==> config.mk <==
export PLATFORM = asap7
export DESIGN_NAME = border_frame_sched
export DESIGN_NICKNAME = d
export VERILOG_FILES = /design/src/rtl/border_frame_sched.sv
export SDC_FILE = /design/constraint.sdc
export NUM_CORES = 1
export LEC_CHECK = 0
export ABC_AREA = 1
export BUFFER_PORTS_ARGS = -buffer_cell BUFx2_ASAP7_75t_R
export CAP_MARGIN = 20
export CORE_ASPECT_RATIO = 1.2
export CORE_MARGIN = 2
export CORE_UTILIZATION = 46
export CORNER = BC
export CTS_CLUSTER_SIZE = 40
export DETAILED_ROUTE_END_ITERATION = 12
export GPL_ROUTABILITY_DRIVEN = 0
export PLACE_DENSITY = 0.66
export REMOVE_ABC_BUFFERS = 1
export SYNTH_ARGS = -nofsm -noshare
export SYNTH_HDL_FRONTEND = slang
export SYNTH_SLANG_ARGS = --single-unit
==> constraint.sdc <==
# times in ps, capacitances in fF
create_clock -name clk -period 240 [get_ports clk]
set_input_delay 12 -clock clk [delete_from_list [all_inputs] [get_ports clk]]
set_output_delay 12 -clock clk [all_outputs]
set_load 1 [all_outputs]
==> src/rtl/border_frame_sched.sv <==
// border_frame_sched
//
// Frame sequencer for a 3x3 border-detection kernel. It walks one
// WIDTH x HEIGHT frame in raster order. It issues read addresses to the input
// frame memory and shift strobes to the kernel window. It issues write
// addresses, each with a border-force flag, to the output frame memory. When
// the frame is complete it pulses done. The kernel datapath lives outside
// this block.
//
// Optional feature: define HOLD_STATS_EN to add the hold_cycles output.
// hold_cycles counts busy & hold cycles for the current/last frame.
//
// Ports:
//   clk          clock
//   rst          synchronous active-high reset
//   start        frame start request, accepted only in IDLE
//   thresh[7:0]  kernel threshold, sampled when start is accepted
//   hold         pause: suppresses new reads and flush writes
//   busy         high in RUN, DRAIN and DONE
//   done         one-cycle pulse at frame completion
//   thresh_q     threshold latched at frame start
//   rd_en        input memory read strobe (read latency 1)
//   rd_addr      linear read address
//   win_shift    shift rd_data into the window (rd_en delayed one cycle)
//   wr_en        output memory write strobe
//   wr_addr      linear centre address being written
//   wr_border    1 = write 0 (frame edge), 0 = write kernel result
//   hold_cycles  (HOLD_STATS_EN only) busy & hold cycle count, saturating
//
// Handshake: start is a level request; it is consumed on the first clock in
// which the sequencer is IDLE and is ignored otherwise. hold is a
// back-pressure level. It only gates work that has not yet been issued
// (reads, flush writes). Data already in flight (window shifts, pipeline
// writes) always completes.

module border_frame_sched #(
    parameter int WIDTH  = 320,
    parameter int HEIGHT = 240,
    parameter int KLAT   = 1,
    parameter int ADDR_W = 17
) (
    input  logic              clk,
    input  logic              rst,
    input  logic              start,
    input  logic [7:0]        thresh,
    input  logic              hold,
    output logic              busy,
    output logic              done,
    output logic [7:0]        thresh_q,
    output logic              rd_en,
    output logic [ADDR_W-1:0] rd_addr,
    output logic              win_shift,
    output logic              wr_en,
    output logic [ADDR_W-1:0] wr_addr,
    output logic              wr_border
`ifdef HOLD_STATS_EN
    ,
    output logic [31:0]       hold_cycles
`endif
);

    localparam int SIZE = WIDTH * HEIGHT;

    // The first WIDTH+1 shifts only prime the window. Shift number WIDTH+1
    // is the first one that centres pixel 0.
    localparam logic [ADDR_W:0]   S_FIRST    = (ADDR_W+1)'(WIDTH + 1);
    localparam logic [ADDR_W-1:0] LAST_ADDR  = ADDR_W'(SIZE - 1);
    localparam logic [ADDR_W-1:0] FLUSH_FROM = ADDR_W'(SIZE - WIDTH - 1);
    localparam logic [ADDR_W-1:0] X_LAST     = ADDR_W'(WIDTH - 1);
    localparam logic [ADDR_W-1:0] Y_LAST     = ADDR_W'(HEIGHT - 1);

    typedef enum logic [1:0] {
        IDLE  = 2'd0,
        RUN   = 2'd1,
        DRAIN = 2'd2,
        DONE  = 2'd3
    } state_t;

    state_t state, state_nx;

    logic [ADDR_W-1:0] r;       // next read index
    logic [ADDR_W-1:0] w;       // next write index
    logic [ADDR_W-1:0] wx, wy;  // column/row of w, tracked without division
    logic [ADDR_W:0]   s;       // window shifts seen this frame
    logic [KLAT-1:0]   dly;     // kernel latency delay line for pipeline writes

    logic start_acc;
    logic flush_wr;
    logic pipe_wr;
    logic sched;
    logic at_edge;

    assign start_acc = (state == IDLE) && start;
    assign sched     = win_shift && (s >= S_FIRST);
    assign pipe_wr   = dly[KLAT-1];
    assign at_edge   = (wx == '0) || (wx == X_LAST) || (wy == '0) || (wy == Y_LAST);

    // Pipeline and flush writes cannot coincide. Flushing starts only when w
    // has passed every pipeline address, and a pipeline write always
    // carries w < FLUSH_FROM.
    assign wr_en     = pipe_wr | flush_wr;
    assign wr_addr   = wr_en ? w : '0;
    assign wr_border = wr_en & (flush_wr | at_edge);
    assign rd_addr   = rd_en ? r : '0;

    always_comb begin
        state_nx = state;
        rd_en    = 1'b0;
        flush_wr = 1'b0;
        busy     = 1'b0;
        done     = 1'b0;
        case (state)
            IDLE: begin
                if (start) begin
                    state_nx = RUN;
                end
            end
            RUN: begin
                busy  = 1'b1;
                rd_en = ~hold;
                if (!hold && (r == LAST_ADDR)) begin
                    state_nx = DRAIN;
                end
            end
            DRAIN: begin
                busy = 1'b1;
                if (!hold && (w >= FLUSH_FROM)) begin
                    flush_wr = 1'b1;
                    if (w == LAST_ADDR) begin
                        state_nx = DONE;
                    end
                end
            end
            DONE: begin
                busy     = 1'b1;
                done     = 1'b1;
                state_nx = IDLE;
            end
            default: state_nx = IDLE;
        endcase
    end

    always_ff @(posedge clk) begin
        if (rst) begin
            state     <= IDLE;
            thresh_q  <= '0;
            r         <= '0;
            w         <= '0;
            wx        <= '0;
            wy        <= '0;
            s         <= '0;
            win_shift <= 1'b0;
            dly       <= '0;
        end else begin
            state     <= state_nx;
            win_shift <= rd_en;
            // Truncating cast drops the oldest stage: {dly[KLAT-2:0], sched}.
            dly       <= KLAT'({dly, sched});

            if (start_acc) begin
                thresh_q <= thresh;
                r        <= '0;
                w        <= '0;
                wx       <= '0;
                wy       <= '0;
                s        <= '0;
            end else begin
                if (rd_en) begin
                    r <= r + 1'b1;
                end
                if (win_shift) begin
                    s <= s + 1'b1;
                end
                if (wr_en) begin
                    w <= w + 1'b1;
                    if (wx == X_LAST) begin
                        wx <= '0;
                        wy <= wy + 1'b1;
                    end else begin
                        wx <= wx + 1'b1;
                    end
                end
            end
        end
    end

`ifdef HOLD_STATS_EN
    always_ff @(posedge clk) begin
        if (rst || start_acc) begin
            hold_cycles <= '0;
        end else if (busy && hold && (hold_cycles != 32'hFFFF_FFFF)) begin
            hold_cycles <= hold_cycles + 32'd1;
        end
    end
`endif

endmodule

==> qor.csv, run 1 <==
metric,value,unit
min cycle time layout,261,ps
vias in the first global route,6407,
failing checks,setup timing,
Die Y,19.5,um
via count,6441,
reg2reg end,wx[0],
pwr dens,10800,nW/um^2
WP data arrival,249,ps
max cap viols,0,
Buf/Inv on CP,3,
total gr overflow,0,
"commonest cells after routing, fill and taps aside","INVx1 (106), DFFHQNx1 (90), NOR2x1 (87), NAND2x1 (83), BUFx2 (77)",
Hold Path End,state[1],
Yosys reg bits,98,
post-synthesis adder-cell area fraction,0,
Sink Count,98,
largest family of logic cells by synthesized area,simple AND/OR/NAND/NOR gates,
Clock Latency Late Sink,50,ps
CTS Buf Count,9,
simple-gate area share of the yosys netlist,0.343,
"Seq/Total Area, Yosys",0.312,
port buffer count,59,
Fin. Hold Viols,0,
Hold Path Stages,6,
final clock skew,4.05,ps
Worst-path clk slew,24,ps
RSZ-0062 raised after global routing,true,
CP max stage delay,52,ps
DRT M2 WL,673,um
post-synthesis cell area,91.6,um^2
clock tree root buffer cell,BUFx4,
Final setup viols,24,
R2R setup slack,-4,ps
# fillers,1030,
FP Rows,56,
top sig layer,M5,
worst path required time,228,ps
crit path capture type,output port,
placed instance count,924,
# nets final,904,
f_max,3.83,GHz
Top delay family on crit path,simple AND/OR/NAND/NOR gates,
"non-filler cells, final",1009,
"commonest non-fill, non-tap cell in the layout",INVx1,
Die Wd,16.9,um
Routed Antenna Nets,0,
Initial DRC Count,140,
Remaining DRCs,0,
DR pass1 iterations,3,
Final Util,0.558,
outcome,"finished, violations left",
CTS tree,done,
Layout area overhead,17.8,%
CORE AREA,194,um^2
syn_area_per_cell,0.120,um^2
Worst Setup Start Kind,flop,
Worst Reg-to-Reg Cells,12,
Worst Hold Class,input port to flop,
fraction of registers with async set/reset,0,
antenna cells,0,
total die area,329,um^2
htree depth,3,
Compound-Gate Fraction of Synth Area,0.203,
global-route wire length before repair,2980,um
hold wc startpoint,hold,
Initial Utilization,0.473,
Post-Route WL,1790,um
multi-input logic area,55.9,um^2
top_reg_cell synth,DFFHQNx1,
Mapped Cells,764,
post-synthesis xor/xnor area fraction,0.0560,
CP max-delay cell,DFFHQNx2,
Total Routing Usage GR,0.0677,
worst relative slew slack,0.784,
WL per Instance,1.77,um
worst-margin pin slew,69.0,ps
CP cell instances,"NAND2x2, INVx2, NAND2x2, NOR2x2, NAND3x1, AOI21x1, AOI21x1, BUFx10, NOR2x1, BUFx3",
P_leak,71.3,nW
worst vdd ir,0.00350,V
number of library cell types mapped by synthesis,28,
vias per inst,6.38,
wire length on M4,116,um
final worst setup slack,-21.4,ps
RR Startpoint,w[10],
Detail Placement HPWL,1260,um
Synthesis Warnings,1,
WS Path Type,flop to output port,
layout cell share with drive strength beyond 1,0.340,
pin count of the biggest net entering global routing,24,
# IOs,60,
Register Area,28.7,um^2
final number of max-transition violations,0,
CP max FO,6,
fin crit share,1.09,
worst-case clock buffer depth,2,
DR WL M3,938,um
state kept, by name, indices dropped and copies added (netlist names), 2 cells and up:
name and cells:
r 17, s 18, state 2, thresh_q 8
w 17, wx 17, wy 17
stage by stage:
step / setup slack, ps / setup TNS [ps] / power (mW) / hold WS (ps) / cell area, um^2
final: -21.4 / -309 / 1.17 / 9.76 / 108
after detailed placement: 10.6 / 0 / 0.802 / 29.2 / 98.6
after CTS: -24.1 / -341 / 1.17 / 7.03 / 107
after global placement: 11.8 / 0 / 0.801 / 29.2 / 98.6
after global routing: -34.1 / -572 / 1.20 / 6.74 / 108
after floorplan: -121 / -7184 / 0.761 / 7.81 / 88.5
report_power, final:
group          switching, mW  total [mW]  internal (mW)
clock network          0.239       0.377          0.138
registers            0.00818       0.636          0.628
logic                 0.0874       0.156         0.0684
total                  0.334        1.17          0.834
cell usage after synthesis, types with 6 or more instances:
cell / n / area share
INVx1: 107 / 0.051
DFFHQNx1: 98 / 0.31
NOR2x1: 96 / 0.092
NAND2x1: 85 / 0.081
AOI21x1: 72 / 0.092
AND3x1: 48 / 0.046
OAI21x1: 41 / 0.052
XOR2x2: 30 / 0.053
AND2x2: 28 / 0.027
BUFx2: 24 / 0.019
OA21x2: 24 / 0.027
AO21x1: 16 / 0.015
NAND3x1: 16 / 0.028
AND4x1: 13 / 0.014
OR2x2: 11 / 0.011
NOR3x1: 9 / 0.016
BUFx6f: 7 / 0.011
NAND2x2: 7 / 0.011
OA211x2: 6 / 0.0076
worst max-delay path by stage:
stage                     depth (start not counted)  slack, ps          to   from
after CTS                                        10        -24  wr_addr[3]  w[12]
after global placement                           10         12        w[0]   w[0]
final                                            10        -21  wr_addr[7]  w[10]
after detailed placement                          9         11       w[13]  w[16]
after floorplan                                   8       -121       wx[0]  w[14]
after global routing                             10        -34  wr_addr[3]  w[12]
routing by layer:
layer | vias up | track usage
M5 | 0 | 0.0227
M2 | 3480 | 0.141
M4 | 51 | 0.0172
M1 | 2694 | -
M3 | 216 | 0.146
M7 | - | 0
M6 | 0 | 0
worst min-delay path, cell delays in order:
cell,delay (ps)
BUFx2,13
NOR2x1,8
AND4x1,14
AOI21x1,10
INVx1,5
AND3x1,10
timing repair:
action                                  in CTS  in global routing
resized for setup                           33                  9
setup buffers                               29                  7
endpoints found under the setup margin      19                 27
pin swaps                                    4                  3
cloned                                       5                  0
hold endpoints to repair                    12                  0
hold buffers                                30                  0
kinds of logic (layout without fill, tap and decap cells):
kind of cell,after synthesis,in the layout
flops,98,98
xor+xnor,32,32
buf+inv,144,277
compound gates,164,164
simple gates,326,326
cell type report:
class / count / area share
Sequential cell: 98 / 0.266
Clock buffer: 10 / 0.0107
Inverter: 109 / 0.0446
Timing Repair Buffer: 152 / 0.121
Clock inverter: 6 / 0.00905
Tap cell: 112 / 0.0303
Multi-Input combinational cell: 522 / 0.518
(Power assumes the default switching activity.)
==> inputs of run 2 (changes only) <==
--- a/config.mk
+++ b/config.mk
@@ -5,7 +5,6 @@
 export SDC_FILE = /design/constraint.sdc
 export NUM_CORES = 1
 export LEC_CHECK = 0
-export ABC_AREA = 1
 export BUFFER_PORTS_ARGS = -buffer_cell BUFx2_ASAP7_75t_R
 export CAP_MARGIN = 20
 export CORE_ASPECT_RATIO = 1.2
@@ -15,7 +14,7 @@
 export CTS_CLUSTER_SIZE = 40
 export DETAILED_ROUTE_END_ITERATION = 12
 export GPL_ROUTABILITY_DRIVEN = 0
-export PLACE_DENSITY = 0.66
+export PLACE_DENSITY = 0.67
 export REMOVE_ABC_BUFFERS = 1
 export SYNTH_ARGS = -nofsm -noshare
 export SYNTH_HDL_FRONTEND = slang
==> run 2 against run 1 <==
Compared with the run above:
- the run still ends with setup timing unresolved
- die area down 15%
- critical path depth down 2
- sequential share of layout area up 3.8 points
- clock skew up 0.18 ps
- wire length down 13%
- maximum frequency down 2.5%
- first-iteration DRC count down 5.7%
- synthesized cell count down 24%
- global-route usage down 0.26 points
- clock power up 6.9%
- via count down 11%
- non-clock buffer count up 24
- critical endpoint is now wr_addr[13]
- largest power group unchanged
==> qor.csv, run 2 <==
metric,value,unit
Initial Utilization,0.478,
via count,5741,
final worst setup slack,-28.0,ps
final number of max-transition violations,0,
Final setup viols,52,
CP cell instances,"OR4x1, OR4x1, NOR3x1, AOI221x1, INVx1, BUFx3, AND2x2, BUFx2",
"Seq/Total Area, Yosys",0.385,
max cap viols,0,
worst path required time,228,ps
Register Area,28.6,um^2
vias per inst,6.85,
Initial DRC Count,132,
WL per Instance,1.85,um
htree depth,3,
# IOs,60,
CP max-delay cell,DFFHQNx1,
Worst Hold Class,input port to flop,
Pint,0.866,mW
commonest cells in the netlist,"DFFHQNx1 (98), AND3x1 (50), INVx1 (50)",
total die area,280,um^2
Post-Route WL,1550,um
placed instance count,771,
WS Path Type,flop to output port,
pin count of the biggest net entering global routing,23,
Fin. Hold Viols,0,
fin crit share,1.12,
number of library cell types mapped by synthesis,26,
post-synthesis cell area,74.3,um^2
CTS tree,done,
Die Wd,15.6,um
f_max,3.73,GHz
Seq pwr share,0.537,
post-synthesis adder-cell area fraction,0,
worst relative slew slack,0.770,
Compound-Gate Fraction of Synth Area,0.164,
Clock Latency Late Sink,51,ps
Mapped Cells,584,
layout cell share with drive strength beyond 1,0.415,
Layout area overhead,26.5,%
outcome,"finished, violations left",
Total Routing Usage GR,0.0651,
most numerous cell in the Yosys netlist,DFFHQNx1,
Worst Setup Start Kind,flop,
RSZ-0062 raised after global routing,true,
CP max FO,12,
Worst-path clk slew,23,ps
"commonest cells after routing, fill and taps aside","DFFHQNx1 (96), BUFx3 (85), BUFx2 (69), INVx1 (50), AND3x1 (50)",
# fillers,821,
Routed Antenna Nets,0,
synth top area cells,"DFFHQNx1 (38%), AND3x1 (5.9%), OR3x1 (5.5%)",
Psw,0.315,mW
worst-margin pin slew,73.7,ps
Sw Ratio,0.267,
Yosys top cell area share,0.385,
global-route wire length before repair,2460,um
crit path capture type,output port,
Die Y,17.9,um
Largest Register,s,
DR pass1 iterations,2,
port buffer count,59,
max reg flops,18,
most area-hungry cell type in the Yosys netlist,DFFHQNx1,
fraction of registers with async set/reset,0,
simple-gate area share of the yosys netlist,0.361,
post-synthesis xor/xnor area fraction,0.0238,
Yosys reg bits,98,
pwr dens,12600,nW/um^2
total gr overflow,0,
Detail Placement HPWL,1110,um
Sink Count,98,
crit-path most repeated cell,OR4x1,
worst-case clock buffer depth,2,
worst vdd ir,0.00383,V
largest family of logic cells by synthesized area,simple AND/OR/NAND/NOR gates,
DR WL M3,816,um
CORE AREA,155,um^2
Comb pwr share,0.122,
final clock skew,4.23,ps
WP data arrival,256,ps
failing checks,setup timing,
"non-filler cells, final",838,
"commonest non-fill, non-tap cell in the layout",DFFHQNx1,
Remaining DRCs,0,
antenna cells,0,
CP max stage delay,41,ps
syn_area_per_cell,0.127,um^2
setup_tns,-601,ps
multi-input logic area,41.3,um^2
clock tree root buffer cell,BUFx4,
P_leak,69.1,nW
FP Rows,50,
# nets final,745,
wire length on M4,86,um
vias in the first global route,5337,
DRT M2 WL,609,um
top_reg_cell synth,DFFHQNx1,
CTS Buf Count,9,
Clock Power Share,0.342,
min cycle time layout,268,ps
Synthesis Warnings,1,
[run 2: final timing paths]
check	from	end	slack, ps	cells past startpoint
max reg2reg	w[3]	w[5]	-15	11
max	w[3]	wr_addr[13]	-28	8
min reg2reg	wx[14]	wx[14]	40	1
min	start	thresh_q[5]	4	3
[run 2: kinds of logic (layout without fill, tap and decap cells)]
logic type                after synthesis  count (layout)
AOI/OAI and AO/OA                     100             100
DFF                                    98              98
buffers and inverters                  88             242
and+or+nand+nor                       287             287
xor gates and xnor gates               11              11
[run 2: stage by stage]
| step | hold WS, ps | cell area [um^2] | setup WS, ps | util | power [mW] |
|---|---|---|---|---|---|
| after floorplan | 8.40 | 71.5 | -443 | - | 0.750 |
| after global placement | 34.3 | 84.9 | 3.77 | 0.547 | 0.793 |
| after detailed placement | 33.8 | 84.9 | 0.754 | 0.547 | 0.794 |
| after CTS | 1.11 | 90.7 | -27.2 | 0.584 | 1.18 |
| after global routing | 2.29 | 94.0 | -37.6 | 0.605 | 1.21 |
| final | 3.70 | 94.0 | -28.0 | 0.605 | 1.18 |
[run 2: layer usage]
metal / up-vias / global-route usage / share of wire
M1: 2356 / - / -
M2: 3102 / 0.141 / 0.39
M3: 238 / 0.140 / 0.53
M4: 45 / 0.0139 / 0.055
M5: 0 / 0.0187 / 0.025
M6: 0 / 0 / 0
M7: - / 0 / 0
[run 2: power groups by stage]
stage          logic [mW]  clock network, mW  registers (mW)
2_1_floorplan      0.0875                  0           0.662
3_3_place_gp        0.134                  0           0.659
3_5_place_dp        0.135                  0           0.659
4_1_cts             0.144              0.406           0.633
5_1_grt             0.151              0.422           0.634
6_report            0.144              0.403           0.634
[run 2: timing repair]
item,in CTS,in global routing
pin swaps,6,21
setup endpoints to repair,21,46
setup buffers,10,18
gates cloned,0,3
resized for setup,30,24
hold endpoints to repair,15,0
hold buffers,21,0
[run 2: critical path: cells and delay by family, from the launching register on]
kind                   cells  cell delay (ps)
AOI/OAI and AO/OA          1               17
buffers and inverters      3               49
DFF                        1               41
and+or+nand+nor            4               95
[run 2: area by class of cell]
cell class              instances  share of cell area
well taps                     100              0.0310
repair buffers                176               0.177
clock inverters                 5             0.00962
clock buffers                  11              0.0157
multi-input cells             398               0.439
inverters                      50              0.0233
flip-flops and latches         98               0.304
==> inputs of run 3 (changes only) <==
--- a/config.mk
+++ b/config.mk
@@ -7,7 +7,7 @@
 export LEC_CHECK = 0
 export BUFFER_PORTS_ARGS = -buffer_cell BUFx2_ASAP7_75t_R
 export CAP_MARGIN = 20
-export CORE_ASPECT_RATIO = 1.2
+export CORE_ASPECT_RATIO = 1.75
 export CORE_MARGIN = 2
 export CORE_UTILIZATION = 46
 export CORNER = BC
==> run 3 against run 2 <==
Compared with the run above:
- the run still ends with setup timing unresolved
- combinational power about the same
- largest cell class unchanged
- maximum frequency up 2.0%
- non-clock buffer count up 16
- sequential power about the same
- first-iteration DRC count down 6.1%
- global-route usage up 0.29 points
- critical path type unchanged
==> qor.csv, run 3 (same netlist as run 2, synthesis figures left out) <==
metric,value,unit
outcome,"finished, violations left",
failing checks,setup timing,
Comb pwr share,0.123,
Total Routing Usage GR,0.0681,
worst-case clock buffer depth,2,
Placed Area,86.1,um^2
CORE AREA,157,um^2
Worst Reg-to-Reg Cells,11,
Setup crit start,w[3],
htree depth,3,
# fillers,807,
crit path capture type,output port,
CP max stage delay,41,ps
Sink Count,98,
WP data arrival,251,ps
# nets final,761,
Final setup viols,52,
pwr dens,12000,nW/um^2
Psw,0.304,mW
CTS tree,done,
WL per Instance,1.90,um
worst relative slew slack,0.802,
global-route wire length before repair,2600,um
WS Path Type,flop to output port,
fin crit share,1.10,
antenna cells,0,
Buf/Inv on CP,3,
worst vdd ir,0.00433,V
# IOs,60,
Final Util,0.622,
Post-Route WL,1660,um
Worst Setup Start Kind,flop,
total die area,283,um^2
max reg flops,18,
"commonest cells after routing, fill and taps aside","DFFHQNx1 (98), BUFx3 (92), BUFx2 (64), AND3x1 (50), INVx1 (49)",
Initial DRC Count,124,
R2R setup slack,-16,ps
CP max FO,6,
DR pass1 iterations,4,
final number of max-transition violations,0,
Clock Latency Late Sink,51,ps
"non-filler cells, final",876,
final instance area,97.3,um^2
f_max,3.80,GHz
RR Startpoint,w[3],
Initial Utilization,0.474,
CTS Buf Count,9,
pin count of the biggest net entering global routing,32,
Clock Power Share,0.334,
Hold Slack,5.25,ps
Setup crit end,wr_addr[2],
FP Rows,61,
placed instance count,801,
final clock skew,4.35,ps
Fin. Hold Viols,0,
Sw Ratio,0.261,
RSZ-0062 raised after global routing,true,
Remaining DRCs,0,
clock tree root buffer cell,BUFx4,
multi-input logic area,42.0,um^2
crit-path most repeated cell,OR4x1,
Detail Placement HPWL,1170,um
Seq pwr share,0.543,
Layout area overhead,31.0,%
vias in the first global route,5606,
Die Wd,13.6,um
total gr overflow,0,
max cap viols,0,
Worst-path clk slew,22,ps
layout cell share with drive strength beyond 1,0.430,
worst-margin pin slew,63.2,ps
min cycle time layout,263,ps
CP cell instances,"OR4x1, OR4x1, NOR3x1, AOI221x1, INVx2, BUFx6f, AND2x2, BUFx3",
Pint,0.861,mW
final worst setup slack,-22.9,ps
worst path required time,228,ps
via count,5917,
Top delay family on crit path,simple AND/OR/NAND/NOR gates,
"commonest non-fill, non-tap cell in the layout",DFFHQNx1,
reg2reg end,wx[13],
Crit. path cell count,8,
P_leak,73.4,nW
port buffer count,59,
Worst Hold Class,input port to flop,
Largest Register,s,
Register Area,28.6,um^2
Die Y,20.8,um
Routed Antenna Nets,0,
CP max-delay cell,DFFHQNx1,
vias per inst,6.75,
-- run 3: cell types whose count changed in the layout (fill, tap and decap cells not counted), moves of 2 or more --
cell,change
DFFHQNx1,+2
BUFx6f,+13
DFFHQNx2,-2
BUFx2,-5
AND2x4,+8
BUFx3,+7
BUFx12,+2
NOR2x1,-2
NOR2x2,+2
AND2x2,-8
-- run 3: layout make-up --
type	count	area share
clock buffer	12	0.0154
clock inverter	4	0.00584
inverter	50	0.0226
multi-input combinational	398	0.432
sequential	98	0.294
tap	122	0.0366
timing repair buffer	192	0.194
-- run 3: worst min path at each step --
stage                    from  cells past startpoint  slack, ps           to
floorplan                 rst                      1          8    win_shift
global placement          rst                      2         34    win_shift
detailed placement        rst                      2         34    win_shift
CTS                     start                      3        0.2  thresh_q[2]
global route        thresh[2]                      4          3  thresh_q[2]
finish              thresh[5]                      4          5  thresh_q[5]
-- run 3: through the flow --
stage | setup TNS, ps | total power, mW | worst slack, ps
after detailed placement | -9.35 | 0.790 | -4.46
after CTS | -387 | 1.17 | -22.5
after floorplan | -24941 | 0.750 | -443
after global placement | -1.95 | 0.789 | -1.95
after global routing | -979 | 1.19 | -30.3
final | -611 | 1.16 | -22.9
-- run 3: power by group through the flow --
stage	Sequential, mW	Combinational (mW)	Clock (mW)
6_report	0.633	0.143	0.389
5_1_grt	0.633	0.151	0.408
4_1_cts	0.633	0.142	0.391
3_5_place_dp	0.658	0.132	0
3_3_place_gp	0.658	0.131	0
2_1_floorplan	0.662	0.0875	0
-- run 3: worst register-to-register path: cells and delay by family (launching register included) --
kind            cells  stage delay, ps
compound gates      2              41
buf+inv             5              86
simple gates        4              88
flops               1              41
-- run 3: layer usage --
| metal | wire, um | part of all wire | vias to the layer above | track usage |
|---|---|---|---|---|
| M1 | - | - | 2388 | - |
| M2 | 590 | 0.35 | 3203 | 0.138 |
| M3 | 941 | 0.57 | 280 | 0.157 |
| M4 | 92 | 0.055 | 46 | 0.0156 |
| M5 | 38 | 0.023 | 0 | 0.0152 |
| M6 | 0 | 0 | 0 | 0 |
| M7 | 0 | 0 | - | 0 |
-- run 3: timing repair --
action	in CTS	in global routing
endpoints found under the hold margin	15	4
setup buffers	16	18
setup endpoints to repair	20	51
hold buffers	23	1
gates resized for setup	56	46
gates cloned	2	2
pin swaps	8	29
